===== config.mk =====
export PLATFORM = ihp-sg13g2
export DESIGN_NAME = gin_feeder
export DESIGN_NICKNAME = d
export VERILOG_FILES = /design/src/rtl/gin_feeder_pkg.sv /design/src/rtl/gin_feeder_fifo.sv /design/src/rtl/gin_feeder.sv
export SDC_FILE = /design/constraint.sdc
export NUM_CORES = 1
export LEC_CHECK = 0
export BUFFER_PORTS_ARGS = -buffer_cell sg13g2_buf_2
export CAP_MARGIN = 20
export CORE_MARGIN = 20
export CORE_UTILIZATION = 45
export CTS_CLUSTER_DIAMETER = 80
export DETAILED_ROUTE_END_ITERATION = 8
export GPL_TIMING_DRIVEN = 0
export PLACE_DENSITY = 0.67
export SYNTH_ARGS = -nofsm -noshare
export SYNTH_HDL_FRONTEND = slang
export SYNTH_SLANG_ARGS = --single-unit

===== constraint.sdc =====
create_clock -name clk -period 3.3 [get_ports clk]
set_input_delay 0.495 -clock clk [delete_from_list [all_inputs] [get_ports clk]]
set_output_delay 0.495 -clock clk [all_outputs]
set_load 0.005 [all_outputs]

===== src/rtl/gin_feeder_pkg.sv =====
// Field widths and port layout of the global input network, shared by the GIN and its feeder.
package gin_feeder_pkg;

    localparam int GIN_ID_LEN    = 5;
    localparam int GIN_ROW_LEN   = 4;
    localparam int GIN_VALUE_LEN = 32;

    // Order of the slave-port bundle: {enable, row, col, value}.
    typedef struct packed {
        logic                     enable;
        logic [GIN_ROW_LEN-1:0]   row;
        logic [GIN_ID_LEN-1:0]    col;
        logic [GIN_VALUE_LEN-1:0] value;
    } gin_word_t;

    typedef enum logic [1:0] {
        ST_IDLE  = 2'd0,
        ST_RUN   = 2'd1,
        ST_DRAIN = 2'd2,
        ST_DONE  = 2'd3
    } feeder_state_t;

endpackage


===== src/rtl/gin_feeder_fifo.sv =====
// Registered FIFO: a pushed entry is at the head one cycle later. Pushing into a full FIFO
// is ignored even when a pop happens in the same cycle; pop on empty is ignored.
module gin_feeder_fifo #(
    parameter int WIDTH = 41,
    parameter int DEPTH = 2
) (
    input  logic                     clk,
    input  logic                     rst,
    input  logic                     i_push,
    input  logic [WIDTH-1:0]         i_push_dat,
    input  logic                     i_pop,
    output logic [WIDTH-1:0]         o_head_dat,
    output logic                     o_full,
    output logic                     o_empty,
    output logic [$clog2(DEPTH):0]   o_count
);
    localparam int AW = $clog2(DEPTH);
    localparam logic [AW:0] FULL_CNT = (AW+1)'(DEPTH);

    logic [WIDTH-1:0] r_mem [DEPTH];
    logic [AW-1:0]    r_wr_ptr;
    logic [AW-1:0]    r_rd_ptr;
    logic [AW:0]      r_count;
    logic             w_push;
    logic             w_pop;

    assign o_full  = (r_count == FULL_CNT);
    assign o_empty = (r_count == '0);
    assign w_push  = i_push && !o_full;
    assign w_pop   = i_pop && !o_empty;

    always_ff @(posedge clk or negedge rst) begin
        if (!rst) begin
            for (int i = 0; i < DEPTH; i++) begin
                r_mem[i] <= '0;
            end
            r_wr_ptr <= '0;
            r_rd_ptr <= '0;
            r_count  <= '0;
        end else begin
            if (w_push) begin
                r_mem[r_wr_ptr] <= i_push_dat;
                r_wr_ptr        <= r_wr_ptr + 1'b1;
            end
            if (w_pop) begin
                r_rd_ptr <= r_rd_ptr + 1'b1;
            end
            case ({w_push, w_pop})
                2'b10:   r_count <= r_count + 1'b1;
                2'b01:   r_count <= r_count - 1'b1;
                default: r_count <= r_count;
            endcase
        end
    end

    assign o_head_dat = r_mem[r_rd_ptr];
    assign o_count    = r_count;

endmodule


===== src/rtl/gin_feeder.sv =====
// Stamps buffer words with (row, col) tags and feeds the GIN slave port; 1-cycle push-to-enable.
// in_ready depends only on registered state, so GIN ready never reaches the buffer combinationally.
module gin_feeder
    import gin_feeder_pkg::*;
#(
    parameter int ID_LEN     = GIN_ID_LEN,
    parameter int ROW_LEN    = GIN_ROW_LEN,
    parameter int VALUE_LEN  = GIN_VALUE_LEN,
    parameter int FIFO_DEPTH = 2,
    parameter int CNT_LEN    = 9
) (
    input  logic                 clk,
    input  logic                 rst,
    input  logic                 start,
    input  logic [ROW_LEN-1:0]   num_rows,
    input  logic [ID_LEN-1:0]    num_cols,
    output logic                 busy,
    output logic                 done,
    input  logic                 in_valid,
    output logic                 in_ready,
    input  logic [VALUE_LEN-1:0] in_data,
    output logic                 enable,
    input  logic                 ready,
    output logic [ROW_LEN-1:0]   row_tag,
    output logic [ID_LEN-1:0]    col_tag,
    output logic [VALUE_LEN-1:0] value,
    output logic [CNT_LEN-1:0]   sent_count
);
    localparam int ENTRY_W = ROW_LEN + ID_LEN + VALUE_LEN;
    localparam int OCC_W   = $clog2(FIFO_DEPTH) + 1;
    localparam logic [ID_LEN-1:0]  COL_ONE = ID_LEN'(1);
    localparam logic [ROW_LEN-1:0] ROW_ONE = ROW_LEN'(1);
    localparam logic [OCC_W-1:0]   OCC_ONE = OCC_W'(1);

    feeder_state_t      r_state;
    feeder_state_t      w_state_nxt;
    logic [ROW_LEN-1:0] r_num_rows;
    logic [ID_LEN-1:0]  r_num_cols;
    logic [ROW_LEN-1:0] r_row;
    logic [ID_LEN-1:0]  r_col;
    logic [CNT_LEN-1:0] r_sent_count;

    logic               w_full;
    logic               w_empty;
    logic [OCC_W-1:0]   w_count;
    logic [ENTRY_W-1:0] w_head;
    logic               w_push;
    logic               w_pop;
    logic               w_last_col;
    logic               w_last_word;
    logic               w_dims_ok;
    logic               w_start_acc;

    assign in_ready    = (r_state == ST_RUN) && !w_full;
    assign w_push      = in_valid && in_ready;
    assign enable      = !w_empty;
    assign w_pop       = enable && ready;
    assign w_last_col  = (r_col == r_num_cols - COL_ONE);
    assign w_last_word = w_last_col && (r_row == r_num_rows - ROW_ONE);
    assign w_dims_ok   = (num_rows != '0) && (num_cols != '0);
    assign w_start_acc = (r_state == ST_IDLE) && start;

    always_comb begin
        w_state_nxt = r_state;
        busy        = (r_state != ST_IDLE);
        done        = (r_state == ST_DONE);
        case (r_state)
            ST_IDLE:  if (start) w_state_nxt = w_dims_ok ? ST_RUN : ST_DONE;
            ST_RUN:   if (w_push && w_last_word) w_state_nxt = ST_DRAIN;
            // Nothing is pushed in DRAIN, so popping the sole entry empties the FIFO.
            ST_DRAIN: if (w_pop && (w_count == OCC_ONE)) w_state_nxt = ST_DONE;
            ST_DONE:  w_state_nxt = ST_IDLE;
            default:  w_state_nxt = ST_IDLE;
        endcase
    end

    always_ff @(posedge clk or negedge rst) begin
        if (!rst) begin
            r_state      <= ST_IDLE;
            r_num_rows   <= '0;
            r_num_cols   <= '0;
            r_row        <= '0;
            r_col        <= '0;
            r_sent_count <= '0;
        end else begin
            r_state <= w_state_nxt;
            if (w_start_acc) begin
                r_row        <= '0;
                r_col        <= '0;
                r_sent_count <= '0;
                if (w_dims_ok) begin
                    r_num_rows <= num_rows;
                    r_num_cols <= num_cols;
                end
            end else begin
                if (w_pop) begin
                    r_sent_count <= r_sent_count + 1'b1;
                end
                // Counters hold on the final push so they never run past the tile.
                if (w_push && !w_last_word) begin
                    if (w_last_col) begin
                        r_col <= '0;
                        r_row <= r_row + 1'b1;
                    end else begin
                        r_col <= r_col + 1'b1;
                    end
                end
            end
        end
    end

    gin_feeder_fifo #(
        .WIDTH (ENTRY_W),
        .DEPTH (FIFO_DEPTH)
    ) u_fifo (
        .clk        (clk),
        .rst        (rst),
        .i_push     (w_push),
        .i_push_dat ({r_row, r_col, in_data}),
        .i_pop      (w_pop),
        .o_head_dat (w_head),
        .o_full     (w_full),
        .o_empty    (w_empty),
        .o_count    (w_count)
    );

    assign {row_tag, col_tag, value} = w_head;
    assign sent_count = r_sent_count;

endmodule


# Word level (Yosys, flattened, before mapping)
# Index checks and enable logic that the tools add are counted.
[word_totals]
out_inout_bits = 54
regBits = 115
[classes]
eq_ne = 12
addsub = 9
order_cmp = 3
bitwise = 2
muxes = 20
reduce_logical = 27
[op_table]
columns = ["cell", "n"]
rows = [
  ["$mux 41", 4],
  ["$bwmux 82", 1],
  ["$demux 41 s1", 1],
  ["$mux 9", 2],
  ["$mux 5", 3],
  ["$logic_and 1x1->1", 12],
  ["$mux 4", 3],
  ["$reduce_bool 2->1", 5],
  ["$add 9x1->9 const B", 1],
  ["$eq 2x2->1 const B", 4],
  ["$mux 2", 4],
  ["$pmux 2 s4", 1],
  ["$eq 2x1->1 const B", 3],
  ["$add 5x1->5 const B", 1],
  ["$eq 5x5->1", 1],
  ["$reduce_bool 5->1", 1],
  ["$sub 5x1->5 const B", 1],
  ["$add 4x1->4 const B", 1],
  ["$eq 4x4->1", 1],
  ["$ge 2x2->1 const B", 2],
  ["$logic_not 2->1", 2],
  ["$ne 2x2->1 const B", 2],
  ["$not 1->2", 2],
  ["$pmux 2 s2", 1],
  ["other kinds (10)", 14],
]

# Logic depth before layout (Yosys ltp)
# Gate-level depths: netlist (run 1).
[depth]
word_depth = 7
mapped_depth = 9
depth_no_buf = 6

# By module
# From an unflattened synthesis (run 1), not the netlist that was laid out.
[hier_totals]
cells_unflattened = 420
hier_area_um2 = 9875.7
[modules_own_cells]
columns = ["mod", "cells_each", "n_inst", "area_per_inst_um2", "seq_area_each_um2"]
rows = [
  ["gin_feeder_fifo", 242, 1, 6867.5, 4213.0],
  ["gin_feeder", 178, 1, 3008.2, 1420.7],
]

# Worst setup path before layout (run 1)
# OpenSTA, ideal clock, no wires.
[synth_path]
path_type = "input to register"
start = "in ready"
end = "reg r_sent_count[8] (netlist: sent_count[8])"
setup_slack_ps = 1938
setup_time_ps = 122
t_arrival_ps = 1239
stages = 8
n_path_buf = 2
required_ps = 3178
path_cell_list = "o21ai_1 > buf_4 > nor2_1 > and3_1 > buf_2 > nand4_1 > xor2_1 > nor2_1"
[synth_between]
elab_chain_len = 2
[synth_rtl]
columns = ["item", "line", "rtl"]
rows = [
  ["start, declared", "gin_feeder.sv:23", "input logic ready,"],
  ["$logic_and 1x1->1", "gin_feeder.sv:57", "assign w_pop = enable && ready;"],
  ["$reduce_bool 2->1 (no line)", "--", ""],
  ["end signal, assigned", "gin_feeder.sv:97", "r_sent_count <= r_sent_count + 1'b1;"],
  ["end, declared", "gin_feeder.sv:41", "logic [CNT_LEN-1:0] r_sent_count;"],
]
# Every way passes these cells.
# A chain may end at the register's enable or synchronous reset.

# Final worst setup path (run 1)
[layout_path]
start = "reg u_fifo.r_rd_ptr"
end = "out value[23]"
[layout_between]
elab_chain_len = 4
[layout_rtl]
columns = ["item", "line", "rtl"]
rows = [
  ["start, declared", "gin_feeder_fifo.sv:22", "logic [AW-1:0] r_rd_ptr;"],
  ["start signal, assigned", "gin_feeder_fifo.sv:46", "r_rd_ptr <= r_rd_ptr + 1'b1;"],
  ["$not 1->2 (not written as such)", "gin_feeder_fifo.sv:56", "assign o_head_dat = r_mem[r_rd_ptr];"],
  ["$mux 41 (not written as such) (3 in a row)", "gin_feeder_fifo.sv:56", ""],
  ["end, declared", "gin_feeder.sv:26", "output logic [VALUE_LEN-1:0] value,"],
]
# Every way passes these cells. The select of a mux whose other input is x is not followed.

==> metrics, run 1 <==
FMAX about 520 MHz; fin crit share 57.8%; yosys warns 1; Worst EP required roughly 2.8 ns; vias in the first global route about 4200; Initial Utilization between 40% and 50%; Setup crit end value[23]; CORE AREA between 0.02 and 0.025 mm2; fillers 1043; CTS Sinks roughly 120; clock root buffer buf_8; Final HPWL DP approximately 14000 um; final hold violation count 0; Final min period ~1.9 ns; PortBufs between 90 and 100; antenna viol nets, final 0; top cell type's share of synthesized area 57.0%; Reg-to-Reg End u_fifo.r_mem[37]$_DFFE_PN0P_; RR Startpoint u_fifo.o_count[1]$_DFFE_PN0P_; gr usage total 7.10%; initial antenna violation count 0; Worst Max-Slew Pin Slew between 0.2 and 0.3 ns; FF-to-FF setup slack ~1.6 ns; number of buffers created by CTS between 40 and 50; status complete, but fails checks; Die W 188 um; Pwr per Cell Area roughly 540 mW/mm2; static leakage around 650 nW; Max Used Layer Metal4; r2r worst-path depth 10; final wirelength approximately 18000 um; Syn Nets between 400 and 500; total global routing overflow 0; Cell variety after synth 35; Setup crit start u_fifo.r_rd_ptr$_DFFE_PN0P_; die area 0.0354 mm2; WL Metal4 97 um; Via density around 6.0; unrepaired setup endpoints after global routing no; worst-case vdd ir drop ~4 mV; Routed wire per std cell 29.6 um; crit path max fanout 8; Longest Clk Path Bufs 3; # H-tree levels 5; commonest non-fill, non-tap cells in the layout mux2_1 (130), dfrbpq_1 (115), buf_2 (102); ratio of cells with drive above 1 in the final layout 28.5%; Post-layout nets between 600 and 700; Gate Count Post-Synth ~420; global-route wire length before repair between 20000 and 30000 um; # setup viols final 0; Die H between 150 and 200 um; setup ws final between 1 and 1.5 ns; critical path startpoint category flip-flop; most common library cell in the layout ignoring fill and taps mux2_1; Seq cells post-synth 115; Worst Path Arrival 1.41 ns; post-CTS setup buffer count 0; io pins 100; wl on Metal2 roughly 10000 um; area leader, netlist dfrbpq_1; Pwr Total approximately 0.0068 W; setup TNS 0 ns; Tap Cells 0; largest net degree at the start of global routing 17; worst skew pair latency 0.37 ns; mapped cell area between 0.009 and 0.01 mm2; CP endpoint kind primary output; max-fanout violation count 1; sequential area share after synthesis between 50% and 60%; Mapped Avg Cell Area approximately 23 um2; RePlAce Congestion ~0.55; Area contributors post-synth dfrbpq_1 (57%), mux2_1 (24%), o21ai_1 (2.3%), buf_8 (2.1%), xnor2_1 (1.8%); Initial DRT Pass Iterations 4; Max-Cap Viols 0; via count roughly 3700; Setup WS pre-CTS around 1.4 ns; DR iter-0 viols 147; count of inserted antenna diode cells 0; final core occ between 50% and 60%; area grow syn2layout 27.7%; Min Hold Slack 0.283 ns; Metal3 WL 8520 um; final setup skew 0.0123 ns; max-slew violations 0; failing checks fanout limit; relative slew slack roughly 89%; Hold Path Class flip-flop to flip-flop; DRC violations left 0; PostCTS Resize Cnt 0; CTS tree built; Setup CP Type flip-flop to primary output; CTS Hold Bufs 0; Rows 38; Clock transition at path regs ~0.020 ns
[flip-flops by register name (all words and copies together) (netlist names)]
signal	count
r_num_rows	4
u_fifo.r_rd_ptr	1
r_col	5
u_fifo.r_wr_ptr	1
sent_count	9
u_fifo.r_mem	82
r_row	4
u_fifo.o_count	2
r_num_cols	5
r_state	2
[synth_stat cells, drive strengths merged]
master / count
a21o: 2
a21oi: 3
a221oi: 2
a22oi: 1
and2: 5
and3: 2
buf: 28
dfrbpq: 115
inv: 9
mux2: 130
nand2: 15
nand2b: 3
nand3: 8
nand3b: 2
nand4: 2
nor2: 23
nor2b: 9
nor3: 5
nor4: 7
o21ai: 25
or2: 6
or3: 2
or4: 1
xnor2: 12
xor2: 7
[cell families after synthesis]
logic type / share of synthesized area (%)
AOI/OAI and AO/OA: 3.28
xor gates and xnor gates: 2.79
buffers and inverters: 4.60
DFF: 57.0
muxes: 23.8
and+or+nand+nor: 8.53
[through the flow]
step / std cells / area, um2
2_1_floorplan: 424 / 9890
3_3_place_gp: 523 / 10800
3_5_place_dp: 560 / 11100
4_1_cts: 622 / 12600
5_1_grt: 622 / 12600
6_report: 622 / 12600
[final cells by class]
type                            count  area [um2]  share of cell area [%]
Buffer                             28         406                    3.22
Clock buffer                       49        1500                    11.9
Clock inverter                     13        70.8                   0.560
Inverter                            9        49.0                   0.388
Multi-Input combinational cell    272        3800                    30.1
Sequential cell                   115        5630                    44.6
Timing Repair Buffer              136        1170                    9.23
[worst max-delay path, stage by stage, from the launching register on]
cell and delay (ns):
dfrbpq_1 0.16, buf_1 0.15, buf_1 0.15, buf_1 0.26
mux2_1 0.24, buf_2 0.09
[how the worst min path moves through the flow]
| stage | startpoint | to | slack [ns] | depth (start not counted) |
|---|---|---|---|---|
| final | u_fifo.r_mem[34]$_DFFE_PN0P_ | u_fifo.r_mem[34]$_DFFE_PN0P_ | 0.28 | 2 |
| after global routing | in_data[22] | u_fifo.r_mem[63]$_DFFE_PN0P_ | 0.29 | 2 |
| after CTS | u_fifo.r_mem[36]$_DFFE_PN0P_ | u_fifo.r_mem[36]$_DFFE_PN0P_ | 0.28 | 2 |
| after detailed placement | u_fifo.r_mem[36]$_DFFE_PN0P_ | u_fifo.r_mem[36]$_DFFE_PN0P_ | 0.28 | 2 |
| after global placement | u_fifo.r_mem[39]$_DFFE_PN0P_ | u_fifo.r_mem[39]$_DFFE_PN0P_ | 0.27 | 2 |
| after floorplan | u_fifo.r_mem[32]$_DFFE_PN0P_ | u_fifo.r_mem[32]$_DFFE_PN0P_ | 0.26 | 2 |
[power by group]
group | total (W) | switching, W | internal, W
Clock | 0.00201 | 0.000561 | 0.00145
Combinational | 0.00179 | 0.000704 | 0.00109
Sequential | 0.00296 | 0.000228 | 0.00274
[layer usage]
metal	GRT usage, %	vias up
Metal3	11.7	22
Metal1	-	1971
Metal5	0	-
Metal4	0.0501	0
Metal2	17.2	1728
Power figures use the tool's default switching activity.
==> inputs of run 2 (changes only) <==
--- a/config.mk
+++ b/config.mk
@@ -5,6 +5,7 @@
 export SDC_FILE = /design/constraint.sdc
 export NUM_CORES = 1
 export LEC_CHECK = 0
+export ABC_AREA = 1
 export BUFFER_PORTS_ARGS = -buffer_cell sg13g2_buf_2
 export CAP_MARGIN = 20
 export CORE_MARGIN = 20
==> constraint.sdc (replaced) <==
create_clock -name clk -period 1.99 [get_ports clk]
set_input_delay 0.2985 -clock clk [delete_from_list [all_inputs] [get_ports clk]]
set_output_delay 0.2985 -clock clk [all_outputs]
set_load 0.005 [all_outputs]
==> run 2 against run 1 <==
The flow still finishes with violations (fanout limit); sequential power up 65%; sequential cell count unchanged; combinational power up 51%; largest power group unchanged; non-clock buffer count up 7; critical endpoint is now value[24]; worst hold slack worse by 0.16 ns; area after synthesis up 0.57%; global-route usage up 0.64 points; setup slack worse by 1.1 ns; power up 61%; via count up 19%.
==> metrics, run 2 <==
largest net degree at the start of global routing 17; GRT Metal2 Usage about 20%; number of buffers created by CTS 49; Die H approximately 190 um; Comb pwr share 24.7%; most frequent CP cell buf_1; Sw Share about 24%; CP endpoint kind primary output; CORE AREA 0.0213 mm2; Gate Count Post-Synth 574; Cell Int Power ~0.0083 W; RePlAce Congestion 0.505; Die W about 190 um; Area contributors post-synth dfrbpq_1 (57%), nand2_1 (9.3%), o21ai_1 (8.8%), mux2_1 (8.6%), inv_1 (3.0%); die area around 0.036 mm2; most common library cell in the layout ignoring fill and taps nand2_1; Pwr per Cell Area ~860 mW/mm2; crit path max fanout 8; PostCTS Resize Cnt 0; gr usage total a little under 8%; Max-Cap Viols 0; Setup CP Type flip-flop to primary output; DR iter-0 viols 226; Worst Max-Slew Pin Slew between 0.2 and 0.3 ns; Mapped Avg Cell Area 17.3 um2; count of inserted antenna diode cells 0; initial antenna violation count 0; max-fanout violation count 1; Final HPWL DP about 15000 um; via count 4423; CTS Hold Bufs 0; Longest Clk Path Bufs 3; Hold Path Class primary input to flip-flop; Via density about 5.7; # setup viols final 0; Syn Nets 620; max-slew violations 0; final hold violation count 0; Multi-input gate area about 0.0036 mm2; io pins 100; worst-case vdd ir drop roughly 68 mV; post-CTS setup buffer count 0; PortBufs 99; Crit-path slowest cell buf_1; static leakage about 630 nW; CTS Sinks about 120; Hold Crit Depth 3; Worst EP required 1.69 ns; area grow syn2layout 28.1%; setup TNS 0 ns; r2r worst-path depth 12; Switch Pwr between 0.002 and 0.003 W; sequential share of power about 45%; Crit path largest cell delay 0.25 ns; fin crit share between 80% and 90%; Initial DRT Pass Iterations 4; antenna viol nets, final 0; Rows 38; Final min period ~1.7 ns; Initial Utilization a little under half; Seq cells post-synth between 100 and 150; gr busiest metal Metal2; ys flop type dfrbpq_1; Worst Path Arrival about 1.4 ns; fillers approximately 1100; Tap Cells 0; DRC violations left 0; CTS tree built; Global Route Metal3 Usage 12.1%; clock root buffer buf_8; top cell type's share of synthesized area 56.6%; max FFs per register 82; GR Metal4 Demand/Resource less than 1%; area leader, netlist dfrbpq_1; relative slew slack 89.8%; failing checks fanout limit; global-route wire length before repair 31800 um; commonest non-fill, non-tap cells in the layout nand2_1 (128), dfrbpq_1 (115), buf_2 (101); final wirelength roughly 20000 um; Reg area about 0.0056 mm2; ratio of cells with drive above 1 in the final layout approximately a quarter; worst skew pair latency ~0.37 ns; critical path, cell by cell buf_1 > buf_1 > buf_1 > mux2_1 > buf_2; total global routing overflow 0; critical path startpoint category flip-flop; # H-tree levels 5; most numerous cell in the Yosys netlist nand2_1; yosys warns 1; final setup skew 0.00708 ns; unrepaired setup endpoints after global routing no; vias in the first global route 4734; clock share of power between 30% and 40%; sequential area share after synthesis 56.6%; Routed wire per std cell 25.9 um; Synth top cells by count nand2_1 (128), dfrbpq_1 (115), o21ai_1 (96); Pwr Total 0.0109 W; largest reg by FF count u_fifo.r_mem; mapped cell area roughly 0.01 mm2; Clock transition at path regs ~0.02 ns; Cell variety after synth 25; Post-layout nets 814; status complete, but fails checks; FMAX a little under 600 MHz
run 2: power groups by stage:
stage / sequential [W] / combinational (W) / clock, W
floorplan: 0.00480 / 0.00173 / 0
global placement: 0.00488 / 0.00255 / 0
detailed placement: 0.00490 / 0.00271 / 0
CTS: 0.00489 / 0.00273 / 0.00337
global route: 0.00496 / 0.00300 / 0.00350
finish: 0.00488 / 0.00270 / 0.00333
run 2: final cells by class:
cell class / count / area share, %
buffer: 28 / 2.76
clock buffer: 49 / 11.8
clock inverter: 13 / 0.555
inverter: 65 / 2.98
multi-input combinational: 366 / 28.1
sequential: 115 / 44.2
timing repair buffer: 143 / 9.56
run 2: cell families (layout without fill, tap and decap cells):
logic type	after synthesis	after routing	synth area share (%)
simple gates	201	201	15.8
flops	115	115	56.6
compound gates	104	104	9.65
buf+inv	93	298	7.35
mux	47	47	8.57
xor+xnor	14	14	2.04
run 2: stage by stage:
step	hold slack, ns	cells	worst slack [ns]	cell area (um2)	util (%)
2_1_floorplan	0.267	574	0.876	9950	-
3_3_place_gp	0.277	673	0.0628	10800	50.9
3_5_place_dp	0.280	717	0.399	11200	52.4
4_1_cts	0.0999	779	0.264	12700	59.8
5_1_grt	0.105	779	0.174	12700	59.8
6_report	0.120	779	0.287	12700	59.8
run 2: critical path: cells and delay by family (launching register included):
family / cells / cell delay (ns)
flops: 1 / 0.17
mux: 1 / 0.24
buf+inv: 4 / 0.65
run 2: layer usage:
| layer | up-vias | wire (um) | share of wire [%] |
|---|---|---|---|
| Metal2 | 2006 | 11000 | 55 |
| Metal5 | - | 0 | 0 |
| Metal3 | 63 | 8840 | 44 |
| Metal1 | 2354 | - | - |
| Metal4 | 0 | 305 | 1.5 |
run 2: final timing paths:
kind	startpoint	end	slack [ns]
min in group asynchronous	rst	u_fifo.r_mem[81]$_DFFE_PN0P_	0.45
max in group asynchronous	rst	u_fifo.r_mem[35]$_DFFE_PN0P_	0.90
min	num_cols[0]	r_num_cols[0]$_DFFE_PN0P_	0.12
max reg2reg	r_state[0]$_DFFE_PN0P_	u_fifo.r_mem[19]$_DFFE_PN0P_	0.40
min reg2reg	u_fifo.r_wr_ptr$_DFFE_PN0P_	u_fifo.r_wr_ptr$_DFFE_PN0P_	0.29
max	u_fifo.r_rd_ptr$_DFFE_PN0P_	value[24]	0.29
==> inputs of run 3 (changes only) <==
--- a/config.mk
+++ b/config.mk
@@ -11,9 +11,10 @@
 export CORE_MARGIN = 20
 export CORE_UTILIZATION = 45
 export CTS_CLUSTER_DIAMETER = 80
+export CTS_CLUSTER_SIZE = 5
 export DETAILED_ROUTE_END_ITERATION = 8
 export GPL_TIMING_DRIVEN = 0
-export PLACE_DENSITY = 0.67
+export PLACE_DENSITY = 0.69
 export SYNTH_ARGS = -nofsm -noshare
 export SYNTH_HDL_FRONTEND = slang
 export SYNTH_SLANG_ARGS = --single-unit
==> constraint.sdc (replaced) <==
create_clock -name clk -period 1.55 [get_ports clk]
set_input_delay 0.2325 -clock clk [delete_from_list [all_inputs] [get_ports clk]]
set_output_delay 0.2325 -clock clk [all_outputs]
set_load 0.005 [all_outputs]
==> run 3 against run 2 <==
The run still ends with fanout limit unresolved; sequential share of layout area decreased by 0.34 points; combinational power grew 30%; power grew 29%; non-clock buffer count grew 4; cell count is 0.51% higher; wire length grew 0.27%; sequential power up 29%; first-iteration DRC count down 6.6%; critical path type is now flip-flop to flip-flop; largest power group unchanged.
==> metrics, run 3 (synthesized netlist as in run 2, its figures left out) <==
crit path max fanout 8; gr busiest metal Metal2; Rows 38; Routed wire per std cell between 20 and 30 um; largest reg by FF count u_fifo.r_mem; number of buffers created by CTS 49; Via density between 5 and 6; Switch Pwr roughly 0.0034 W; count of inserted antenna diode cells 0; area grow syn2layout 29.1%; Reg area between 0.005 and 0.006 mm2; Setup WS pre-CTS -0.0612 ns; static leakage around 630 nW; CP endpoint kind flip-flop; worst-case vdd ir drop ~8.4 mV; max-fanout violation count 1; final wirelength roughly 20000 um; largest net degree at the start of global routing 17; Global Route Metal3 Usage around an eighth; final hold violation count 0; final setup skew around 0.0067 ns; CTS Sinks between 100 and 150; Initial Utilization 46.7%; commonest non-fill, non-tap cells in the layout nand2_1 (128), buf_2 (115), dfrbpq_1 (115); final core occ roughly three fifths; Final HPWL DP ~15000 um; Hold Crit Depth 3; DRC violations left 0; initial antenna violation count 0; antenna viol nets, final 0; Hold Startpoint num_cols[1]; placed instance count 718; max-slew violations 0; # setup viols final 0; Initial DRT Pass Iterations 4; Multi-input gate area about 0.0036 mm2; Die W 189 um; vias in the first global route ~4700; Hold Path Class primary input to flip-flop; sequential share of power between 40 and 50%; clock root buffer buf_8; die area approximately 0.036 mm2; GRT Metal2 Usage between 10% and 20%; Worst Max-Slew Pin Slew around 0.25 ns; Non-Filler Instances 783; critical path startpoint category flip-flop; Longest Clk Path Bufs 3; CTS tree built; total global routing overflow 0; Cell Int Power around 0.011 W; Post-layout nets between 800 and 900; FF-to-FF setup slack just under 0.1 ns; ratio of cells with drive above 1 in the final layout ~27%; setup ws final 0.0983 ns; via count roughly 4500; DR iter-0 viols roughly 210; gr usage total under 10%; Pwr per Cell Area 1100 mW/mm2; GR Metal4 Demand/Resource less than 1%; Max-Cap Viols 0; io pins 100; Final min period between 1 and 1.5 ns; most common library cell in the layout ignoring fill and taps nand2_1; FMAX roughly 690 MHz; max FFs per register a little over 80; setup TNS 0 ns; PortBufs approximately 100; Area after DPL 0.0112 mm2; Tap Cells 0; Setup CP Type flip-flop to flip-flop; global-route wire length before repair 31500 um; status complete, but fails checks; Reg-to-Reg End u_fifo.r_mem[48]$_DFFE_PN0P_; clock share of power 30.4%; fillers about 1100; r2r worst-path depth 13; Sw Share 24.3%; Worst Path Arrival 1.70 ns; worst skew pair latency about 0.36 ns; Worst EP required between 1.5 and 2 ns; CORE AREA 0.0213 mm2; RePlAce Congestion ~0.52; design area 0.0128 mm2; fin crit share 93.7%; hold-critical path endpoint r_num_cols[1]$_DFFE_PN0P_; Clock transition at path regs 0.02 ns; relative slew slack 90.2%; RR Startpoint r_state[0]$_DFFE_PN0P_; failing checks fanout limit; Die H ~190 um; # H-tree levels 5; Comb pwr share approximately a quarter
==> run 3: how the worst max path moves through the flow <==
stage                     depth (start not counted)                      endpoint                      start  slack [ns]
final                                            13  u_fifo.r_mem[48]$_DFFE_PN0P_     r_state[0]$_DFFE_PN0P_         0.1
after global routing                             13  u_fifo.r_mem[51]$_DFFE_PN0P_     r_state[0]$_DFFE_PN0P_      -0.004
after floorplan                                  11          r_row[2]$_DFFE_PN0P_  r_num_cols[1]$_DFFE_PN0P_        0.48
after detailed placement                         12  u_fifo.r_mem[13]$_DFFE_PN0P_     r_state[0]$_DFFE_PN0P_       -0.06
after global placement                            1  u_fifo.r_mem[46]$_DFFE_PN0P_                        rst       -0.32
after CTS                                        12  u_fifo.r_mem[39]$_DFFE_PN0P_     r_state[0]$_DFFE_PN0P_      0.0007
==> run 3: timing repair <==
item,CTS,global route
endpoints found under the setup margin,99,99
setup buffers,0,4
hold buffers,0,0
pin swaps,0,2
gates resized for setup,12,14
==> run 3: metal layers <==
layer   wire length [um]  part of all wire, %
Metal2             11000                   55
Metal3              8830                   44
Metal4               355                  1.8
Metal5                 0                    0
==> run 3: critical path, cell delays in order, from the launching register on <==
cell and delay, ns:
dfrbpq_1 0.22, inv_2 0.06, nor2_1 0.08, inv_1 0.06, a21oi_2 0.08, nand2_2 0.11
inv_2 0.06, nand2b_1 0.06, buf_4 0.09, buf_2 0.13, buf_4 0.11, buf_1 0.15
nand2_1 0.07, o21ai_1 0.05
==> run 3: final cells by class <==
cell class	instances	area share (%)
repair buffers	148	10.3
multi-input cells	366	27.9
flip-flops and latches	115	43.9
clock inverters	13	0.551
clock buffers	49	11.7
inverters	65	2.95
plain buffers	27	2.70
==> run 3: per-stage QoR <==
stage          hold slack (ns)  total power (W)
2_1_floorplan            0.267          0.00839
3_3_place_gp             0.277          0.00954
3_5_place_dp             0.280          0.00979
4_1_cts                 0.0346           0.0141
5_1_grt                 0.0381           0.0148
6_report                0.0534           0.0141
==> run 3: power groups by stage <==
stage / clock [W] / sequential [W] / combinational, W
floorplan: 0 / 0.00617 / 0.00222
global placement: 0 / 0.00626 / 0.00328
detailed placement: 0 / 0.00631 / 0.00348
CTS: 0.00433 / 0.00628 / 0.00353
global route: 0.00449 / 0.00639 / 0.00389
finish: 0.00429 / 0.00629 / 0.00351
